--- config.mk ---
export PLATFORM = ihp-sg13g2
export DESIGN_NAME = id_ex_stage_reg
export DESIGN_NICKNAME = d
export VERILOG_FILES = /design/src/rtl/id_ex_stage_reg.sv
export SDC_FILE = /design/constraint.sdc
export NUM_CORES = 1
export LEC_CHECK = 0
export ABC_AREA = 1
export ABC_CLOCK_PERIOD_IN_PS = 1240
export BUFFER_PORTS_ARGS = -buffer_cell sg13g2_buf_2
export CORE_ASPECT_RATIO = 2
export CORE_MARGIN = 22
export CORE_UTILIZATION = 45
export DETAILED_ROUTE_END_ITERATION = 10
export GPL_TIMING_DRIVEN = 1
export PLACE_DENSITY = 0.9
export SKIP_LAST_GASP = 1
export SYNTH_ARGS = -nofsm -noshare
export SYNTH_HDL_FRONTEND = slang
export SYNTH_SLANG_ARGS = --single-unit
--- constraint.sdc ---
create_clock -name clk -period 1.24 [get_ports clk]
set_input_delay 0.124 -clock clk [delete_from_list [all_inputs] [get_ports clk]]
set_output_delay 0.124 -clock clk [all_outputs]
set_load 0.02 [all_outputs]
--- src/rtl/id_ex_stage_reg.sv ---
// ID/EX pipeline register with load-use hazard detection, bubble injection and a
// saturating count of load-use bubbles.
module id_ex_stage_reg #(
    parameter int XLEN   = 32,
    parameter int CTRL_W = 12,
    parameter int CNT_W  = 16
) (
    input  logic              clk,
    input  logic              rst_n,
    input  logic              id_valid,
    input  logic [XLEN-1:0]   id_pc,
    input  logic [XLEN-1:0]   id_rs1_data,
    input  logic [XLEN-1:0]   id_rs2_data,
    input  logic [XLEN-1:0]   id_imm,
    input  logic [4:0]        id_rs1,
    input  logic [4:0]        id_rs2,
    input  logic              id_uses_rs1,
    input  logic              id_uses_rs2,
    input  logic [4:0]        id_rd,
    input  logic              id_mem_read,
    input  logic              id_reg_write,
    input  logic [CTRL_W-1:0] id_ctrl,
    input  logic              ex_stall,
    input  logic              flush,
    output logic              ex_valid,
    output logic [XLEN-1:0]   ex_pc,
    output logic [XLEN-1:0]   ex_rs1_data,
    output logic [XLEN-1:0]   ex_rs2_data,
    output logic [XLEN-1:0]   ex_imm,
    output logic [4:0]        ex_rs1,
    output logic [4:0]        ex_rs2,
    output logic [4:0]        ex_rd,
    output logic              ex_mem_read,
    output logic              ex_reg_write,
    output logic [CTRL_W-1:0] ex_ctrl,
    output logic              id_stall,
    output logic [CNT_W-1:0]  bubble_cnt
);

    logic w_load_use;
    logic w_cnt_sat;

    // A load in EX whose destination is read by the instruction in ID cannot forward yet.
    assign w_load_use = ex_valid & ex_mem_read & (ex_rd != 5'd0) & id_valid &
                        ((id_uses_rs1 & (ex_rd == id_rs1)) |
                         (id_uses_rs2 & (ex_rd == id_rs2)));

    assign id_stall  = ~flush & (ex_stall | w_load_use);
    assign w_cnt_sat = &bubble_cnt;

    // Reset, flush and load-use all leave an all-zero bubble; a stall holds everything.
    always_ff @(posedge clk) begin
        if (!rst_n || flush || (!ex_stall && w_load_use)) begin
            ex_valid     <= 1'b0;
            ex_pc        <= '0;
            ex_rs1_data  <= '0;
            ex_rs2_data  <= '0;
            ex_imm       <= '0;
            ex_rs1       <= '0;
            ex_rs2       <= '0;
            ex_rd        <= '0;
            ex_mem_read  <= 1'b0;
            ex_reg_write <= 1'b0;
            ex_ctrl      <= '0;
        end else if (!ex_stall) begin
            ex_valid     <= id_valid;
            ex_pc        <= id_pc;
            ex_rs1_data  <= id_rs1_data;
            ex_rs2_data  <= id_rs2_data;
            ex_imm       <= id_imm;
            ex_rs1       <= id_rs1;
            ex_rs2       <= id_rs2;
            ex_rd        <= id_rd;
            ex_mem_read  <= id_valid & id_mem_read;
            ex_reg_write <= id_valid & id_reg_write;
            ex_ctrl      <= id_valid ? id_ctrl : '0;
        end
    end

    // Only genuine load-use bubbles are counted; flushes are not.
    always_ff @(posedge clk) begin
        if (!rst_n) begin
            bubble_cnt <= '0;
        end else if (!flush && !ex_stall && w_load_use && !w_cnt_sat) begin
            bubble_cnt <= bubble_cnt + 1'b1;
        end
    end

endmodule

; Word level (Yosys, flattened, before mapping)
; Cells that the tools add are included.
[word_totals]
ff_bits = 174
elab_cells = 40
output_inout_bits = 175
[classes]
eq_ne = 2
bitwise = 12
mux = 1
n_reduce_logical = 12
add_sub_neg = 1
[op_table]
columns = cell, n
row1 = $add 16x1->16 const B, 1
row2 = $reduce_and 16->1, 1
row3 = $mux 12, 1
row4 = $eq 5x5->1, 2
row5 = $and 1x1->1, 9
row6 = $reduce_bool 5->1, 1
row7 = $logic_and 1x1->1, 4
row8 = $logic_not 1->1, 4
row9 = $logic_or 1x1->1, 2
row10 = $or 1x1->1, 2
row11 = $not 1->1, 1

; Depth between registers and ports, before layout
; Gate-level depths: netlist of the first run.
[depth]
word_depth = 6
mapped_depth = 13
ltp_nobuf = 12

; Worst setup path before layout of the first run
; OpenSTA, ideal clock, no wires.
[synth_path]
path_type = reg2reg
start = register bubble_cnt[1]
end = register bubble_cnt[7]
path_buffers = 2
arrival_time_ns = 1.249
stages_incl_launch_ff = 12
slack_ns = -0.129
setup_time_ns = 0.119
path_cell_list = dfrbpq_1 > nand2_2 > nor3_2 > nand4_1 > buf_4 > nor3_2 > nand3_1 > nor3_2 > buf_8 > nor2_2 > nand2_2 > nor2b_2
[synth_via]
elab_chain_cells = 3
word_cells_on_any_way = 4
classes_between = add/sub (1) / reduce/logical (3)
[synth_lines]
columns = item, line
row1 = start: declaration, 37  ; output logic [CNT_W-1:0] bubble_cnt
row2 = start signal: assignment, 85  ; bubble_cnt <= bubble_cnt + 1'b1;
row3 = "parallel branches: the longest is 3 deep, another holds $add 16x1->16", -
; Parallel ways; which one is timed is not known.
; A chain may end at the register's enable or synchronous reset.

; Worst setup path in the final report of the first run
[layout_path]
start = register bubble_cnt[0]
end = register bubble_cnt[1]
; The elaborated chain is that of the path after synthesis.

==> results of run 1 <==
cells by family (layout without fill, tap and decap cells):
family / after synthesis / in the layout / share of synthesized area (%)
buf+inv: 96 / 764 / 5.08
xor+xnor: 5 / 5 / 0.518
compound gates: 169 / 169 / 11.1
flops: 174 / 174 / 60.8
simple gates: 413 / 413 / 22.4
other cells: 1 / 174 / 0.0518
per-layer routing:
layer / GRT usage (%) / vias to the layer above / share of wire, %
Metal5: 0.136 / - / 0.32
Metal4: 2.38 / 10 / 12
Metal3: 19.1 / 811 / 38
Metal2: 38.7 / 4876 / 49
Metal1: - / 4410 / -
power by group through the flow:
stage / Sequential [W] / Combinational, W / Clock [W]
after floorplan: 0.00797 / 0.000306 / 0
after global placement: 0.00789 / 0.000850 / 0
after detailed placement: 0.00790 / 0.000869 / 0
after CTS: 0.00783 / 0.00122 / 0.00578
after global routing: 0.00785 / 0.00147 / 0.00613
final: 0.00785 / 0.00139 / 0.00588
metrics by stage:
stage / setup TNS [ns] / util, % / total power, W
final: -33.54 / 79.6 / 0.0151
after global routing: -49.40 / 79.6 / 0.0154
after CTS: -11.53 / 77.7 / 0.0148
after detailed placement: -5.91 / 62.7 / 0.00877
after global placement: -3.95 / 62.7 / 0.00874
after floorplan: -0.579 / - / 0.00828
state kept, by name (all words and copies together), names as in the netlist:
name          cells
ex_imm           32
bubble_cnt       16
ex_rs2            5
ex_pc            32
ex_rs1_data      32
ex_rd             5
ex_mem_read       1
ex_ctrl          12
ex_reg_write      1
ex_valid          1
ex_rs2_data      32
ex_rs1            5
layout by cell type, fill, tap and decap left out:
cell,n
nor2_2,9
inv_2,3
nor2_1,32
xnor2_1,3
buf_16,19
nor3_2,10
xor2_1,2
dfrbpq_2,9
o21ai_1,4
nor2b_1,10
nand2_1,308
dfrbpq_1,165
inv_1,46
nand2_2,13
a21oi_2,67
nand4_1,3
tiehi,174
buf_4,4
nand3_1,19
buf_8,59
buf_2,357
nor2b_2,3
a22oi_1,14
buf_1,119
nor4_2,1
nor3_1,5
a21oi_1,84
dlygate4sd3_1,157
path summary, 6_finish.rpt:
path                                     from                          end  slack (ns)  cells after the start
setup / recovery   bubble_cnt[0]$_SDFFE_PN0P_   bubble_cnt[1]$_SDFFE_PN0P_       -0.34                     10
hold / removal                      id_rs2[0]       ex_rs2[0]$_SDFFE_PP0N_        0.06                      4
setup reg to reg   bubble_cnt[0]$_SDFFE_PN0P_   bubble_cnt[1]$_SDFFE_PN0P_       -0.34                     10
hold reg to reg   ex_rs1_data[3]$_SDFFE_PP0N_  ex_rs1_data[3]$_SDFFE_PP0N_        0.30                      2
final cells by class:
type	instances	area, sq um
clock buffers	50	1510
clock inverters	14	76.2
fillers	1007	6230
inverters	35	196
multi-input cells	587	5270
flip-flops and latches	174	8540
tie cells	174	1260
repair buffers	665	7470
critical path, cell delays in order (launching register included):
cell,delay (ns)
dfrbpq_2,0.19
nand2_2,0.07
nor3_2,0.14
nand4_1,0.14
buf_4,0.12
nor4_2,0.17
nand4_1,0.21
buf_2,0.17
buf_1,0.08
a21oi_1,0.10
nor2_2,0.06
repair_timing:
action / 4_1_cts / 5_1_grt
resized for setup: 38 / 94
endpoints found under the hold margin: 157 / 0
hold buffers: 157 / 0
endpoints found under the setup margin: 126 / 175
pin swaps: 12 / 17
setup buffers: 30 / 11
==> key figures, run 1 <==
Outcome
  – Status: finished with violations
  – Violated checks: fanout limit, setup timing

STA
  – Final WS setup: -0.338 ns
  – Pins over their fanout limit: 1
  – Min Tclk post-route: 1.58 ns
  – RSZ-0062 raised after global routing: true
  – Fin crit share: 127%
  – Min Hold Slack: 0.0571 ns
  – Final hold vios: 0
  – Clock Skews: 0.00681 ns
  – Max transition margin: 91.7%
  – Final setup viols: 175
  – Slew Limit Fails: 0
  – Fmax: 634 MHz
  – Worst-Margin Slew: 0.207 ns

Global routing
  – First-pass GRT wire length: 77,400 microns
  – Vias in the first global route: 9,525
  – Largest net degree at the start of global routing: 17
  – Gr usage total: 14.4%
  – Initial antenna violation count: 0
  – Grt ovf: 0

Drt
  – Routed length on Metal4: 7240 microns
  – Via/cell ratio: 5.95
  – DRT antenna net count: 0
  – # DRC: 0
  – DR iter-0 viols: 846
  – Final WL: 58,000 microns
  – Pre-antenna DRT Iters: 5
  – Wire per inst: 34.1 microns
  – Routed vias: 10,107
  – Wl on Metal2: 28,400 microns
  – Metal3 wire length: 22,100 microns

Placement
  – Area of placed instances: 19,200 sq um
  – DP Worst Slack: -0.107 ns
  – # port buffers: 338
  – Dpl cells: 1,440
  – RD Place Congestion: 0.630
  – HPWL after DPL: 31,900 microns

Critical path
  – Crit Path Class: reg2reg
  – Kind of end point of the critical path: register
  – CP Data Required Time: 1.49 ns
  – CP arrival: 1.83 ns
  – Worst setup SP type: register
  – Max FO, Critical Path: 6

Logic synthesis
  – Post-synth top cells: 318 x nand2_1, 174 x dfrbpq_1, 151 x a21oi_1
  – Post-Syn Area per Cell: 16.3 sq um
  – Post-Synthesis Cells: 858
  – Yosys warnings: 1
  – Sequential area share after synthesis: 60.8%
  – Post-synthesis cell type count: 24
  – Synth top area cells: dfrbpq_1 61%, nand2_1 16%, a21oi_1 9.8%
  – Top cell type's share of synthesized area: 60.8%
  – Synth Register Bits: 174
  – Top FF cell, synth: dfrbpq_1
  – Post-synth top area cell: dfrbpq_1
  – Synth Cell Area: 14,000 sq um
  – Top-count cell post-synth: nand2_1

Floorplanning
  – Io pins: 339
  – Die Width: 169 microns
  – Core area: 30,500 sq um
  – Die area: 49,600 sq um
  – Die H: 294 microns
  – TAP cells: 0
  – Core Rows: 65
  – Starting density of the core: 45.9%

Clock tree
  – CTS max path bufs: 3
  – CTS tree: built
  – CTS root buf: buf_8
  – Clock Sink Count: 174
  – Clock Pin Slew Worst Setup and Hold Paths: 0.03 ns
  – Worst-skew pair later-pin latency: 0.37 ns
  – H-tree levels: 5
  – CTS Buf Count: 49

Power
  – Leakage: 651 nW
  – Sw Ratio: 18.4%
  – Peak supply drop: 13.9 mV
  – Internal Power: 0.0123 W
  – Combinational share of power: 9.2%
  – Psw: 0.00279 W
  – Clock network power share: 38.9%
  – Seq pwr share: 51.9%
  – Pwr Density: 622 nW/um^2

Finish
  – Synth-to-layout area growth: 73.4%
  – Number of inserted diodes: 0
  – Fin cells: 1,699
  – Share of cells above drive strength 1: 32.6%
  – Post-layout net count: 1,850
  – Design area: 24,300 sq um

Job
  – Max Cap Violations: 0

Hold path
  – Worst hold path type: in2reg
(Power assumes the default switching activity.)
==> run 2, diff against run 1 <==
--- a/config.mk
+++ b/config.mk
@@ -6,14 +6,14 @@
 export NUM_CORES = 1
 export LEC_CHECK = 0
 export ABC_AREA = 1
-export ABC_CLOCK_PERIOD_IN_PS = 1240
+export ABC_CLOCK_PERIOD_IN_PS = 1810
 export BUFFER_PORTS_ARGS = -buffer_cell sg13g2_buf_2
 export CORE_ASPECT_RATIO = 2
 export CORE_MARGIN = 22
-export CORE_UTILIZATION = 45
+export CORE_UTILIZATION = 50
 export DETAILED_ROUTE_END_ITERATION = 10
 export GPL_TIMING_DRIVEN = 1
-export PLACE_DENSITY = 0.9
+export PLACE_DENSITY = 0.95
 export SKIP_LAST_GASP = 1
 export SYNTH_ARGS = -nofsm -noshare
 export SYNTH_HDL_FRONTEND = slang
==> constraint.sdc (replaced) <==
create_clock -name clk -period 1.81 [get_ports clk]
set_input_delay 0.181 -clock clk [delete_from_list [all_inputs] [get_ports clk]]
set_output_delay 0.181 -clock clk [all_outputs]
set_load 0.02 [all_outputs]
==> run 2 against run 1 <==
Power decreased by 32%. Cell count decreased by 6.5%. Sequential power down 32%. Via count shrank 4.7%. Maximum frequency is 5.4% lower. The flow finishes with violations (fanout limit).
==> key figures, run 2 (same netlist as run 1, synthesis figures left out) <==
Global routing
  – Gr usage total: 15.6%
  – Vias in the first global route: 8,964
  – Grt ovf: 0
  – First-pass GRT wire length: 76,600 microns
  – Largest net degree at the start of global routing: 17
  – Initial antenna violation count: 0

Drt
  – DRT antenna net count: 0
  – Pre-antenna DRT Iters: 5
  – Routed vias: 9,632
  – Final WL: 54,400 microns
  – Via/cell ratio: 6.07
  – # DRC: 0
  – DR iter-0 viols: 1,089
  – Wire per inst: 34.2 microns

Floorplanning
  – TAP cells: 0
  – Core area: 27,700 sq um
  – Die H: 281 microns
  – Io pins: 339
  – Starting density of the core: 50.7%
  – Die area: 45,600 sq um
  – Core Rows: 62
  – Die Width: 162 microns

Placement
  – # port buffers: 338
  – DP Worst Slack: 0.184 ns
  – Dpl cells: 1,397
  – HPWL after DPL: 33,200 microns
  – RD Place Congestion: 0.618

Finish
  – Post-layout net count: 1,740
  – Most common cell after layout, fill and taps aside: buf_2
  – Synth-to-layout area growth: 58.0%
  – Fin cells: 1,588
  – Share of cells above drive strength 1: 25.6%
  – Post-layout util: 80.1%
  – Number of inserted diodes: 0
  – Register area: 8520 sq um
  – Commonest cells after routing, fill and taps aside: 347 x buf_2, 318 x nand2_1, 174 x dfrbpq_1, 174 x tiehi, 151 x a21oi_1
  – Multi-input gate area: 4780 sq um
  – Fill count: 900

STA
  – Worst-Margin Slew: 0.234 ns
  – Clock Skews: 0.0123 ns
  – Fin crit share: 92.2%
  – Min Hold Slack: 0.0147 ns
  – Max transition margin: 90.7%
  – Final WS setup: 0.141 ns
  – Final setup viols: 0
  – Sum of negative setup slack: 0 ns
  – Slew Limit Fails: 0
  – Final hold vios: 0
  – RSZ-0062 raised after global routing: false
  – Fmax: 599 MHz
  – Pins over their fanout limit: 1
  – Min Tclk post-route: 1.67 ns

Critical path
  – Crit Path Class: reg2reg
  – CP arrival: 1.89 ns
  – Kind of end point of the critical path: register
  – CP Data Required Time: 2.03 ns
  – Reg2Reg Depth: 11
  – Max FO, Critical Path: 8
  – Worst setup SP type: register

Power
  – Pwr Density: 461 nW/um^2
  – Peak supply drop: 8.47 mV
  – Leakage: 565 nW

Clock tree
  – CTS root buf: buf_8
  – H-tree levels: 5
  – CTS Buf Count: 49
  – Clock Sink Count: 174
  – Post-CTS Setup Bufs: 0
  – Worst-skew pair later-pin latency: 0.38 ns
  – CTS max path bufs: 3
  – CTS tree: built
  – Clock Pin Slew Worst Setup and Hold Paths: 0.03 ns

Hold path
  – Worst hold path type: in2reg
  – Worst hold path cell count: 3

Outcome
  – Violated checks: fanout limit
  – Status: finished with violations

Job
  – Max Cap Violations: 0
[run 2: cell types whose count changed in the layout (fill, tap and decap cells not counted), sizes merged]
cell and delta:
dlygate4sd3 -29, buf -82
[run 2: final timing paths]
check                                            start                      endpoint  slack [ns]
worst max-delay path             ex_rd[0]$_SDFFE_PP0N_  ex_rs2_data[11]$_SDFFE_PP0N_        0.14
worst min-delay path                        id_imm[12]       ex_imm[12]$_SDFFE_PP0N_        0.01
worst max register to register   ex_rd[0]$_SDFFE_PP0N_  ex_rs2_data[11]$_SDFFE_PP0N_        0.14
worst min register to register  ex_imm[3]$_SDFFE_PP0N_        ex_imm[3]$_SDFFE_PP0N_        0.30
[run 2: layout make-up]
type / instances / area share (%)
clock inverters: 14 / 0.344
multi-input cells: 587 / 21.6
clock buffers: 49 / 6.79
tie cells: 174 / 5.70
repair buffers: 555 / 26.3
flip-flops and latches: 174 / 38.5
inverters: 35 / 0.876
[run 2: critical path, cell delays in order, from the launching register on]
cell,delay (ns)
dfrbpq_1,0.26
xnor2_1,0.16
nand2_1,0.10
nor2_1,0.07
nand2_1,0.06
nand2_1,0.07
nand3_1,0.10
nand3_1,0.09
buf_2,0.15
buf_2,0.18
buf_2,0.16
a21oi_1,0.11
[run 2: metrics by stage]
stage | area (sq um) | total power [W]
after floorplan | 15300 | 0.00567
after global placement | 18500 | 0.00594
after detailed placement | 18500 | 0.00596
after CTS | 22100 | 0.0101
after global routing | 22200 | 0.0104
final | 22200 | 0.0102
[run 2: power by group]
| group | switching, W | internal (W) |
|---|---|---|
| Combinational | 0.000440 | 0.000366 |
| Clock | 0.00140 | 0.00265 |
| Sequential | 0.0000477 | 0.00533 |
[run 2: repair_timing]
action	CTS	global route
endpoints found under the hold margin	124	4
setup endpoints to repair	0	13
hold buffers	124	4
gates resized for setup	0	5
[run 2: layer usage]
layer | wire length, microns | part of all wire [%] | vias to the layer above | track usage (%)
Metal1 | - | - | 4180 | -
Metal2 | 26300 | 48 | 4514 | 41.8
Metal3 | 20400 | 38 | 909 | 20.2
Metal4 | 7450 | 14 | 29 | 3.19
Metal5 | 221 | 0.41 | - | 0
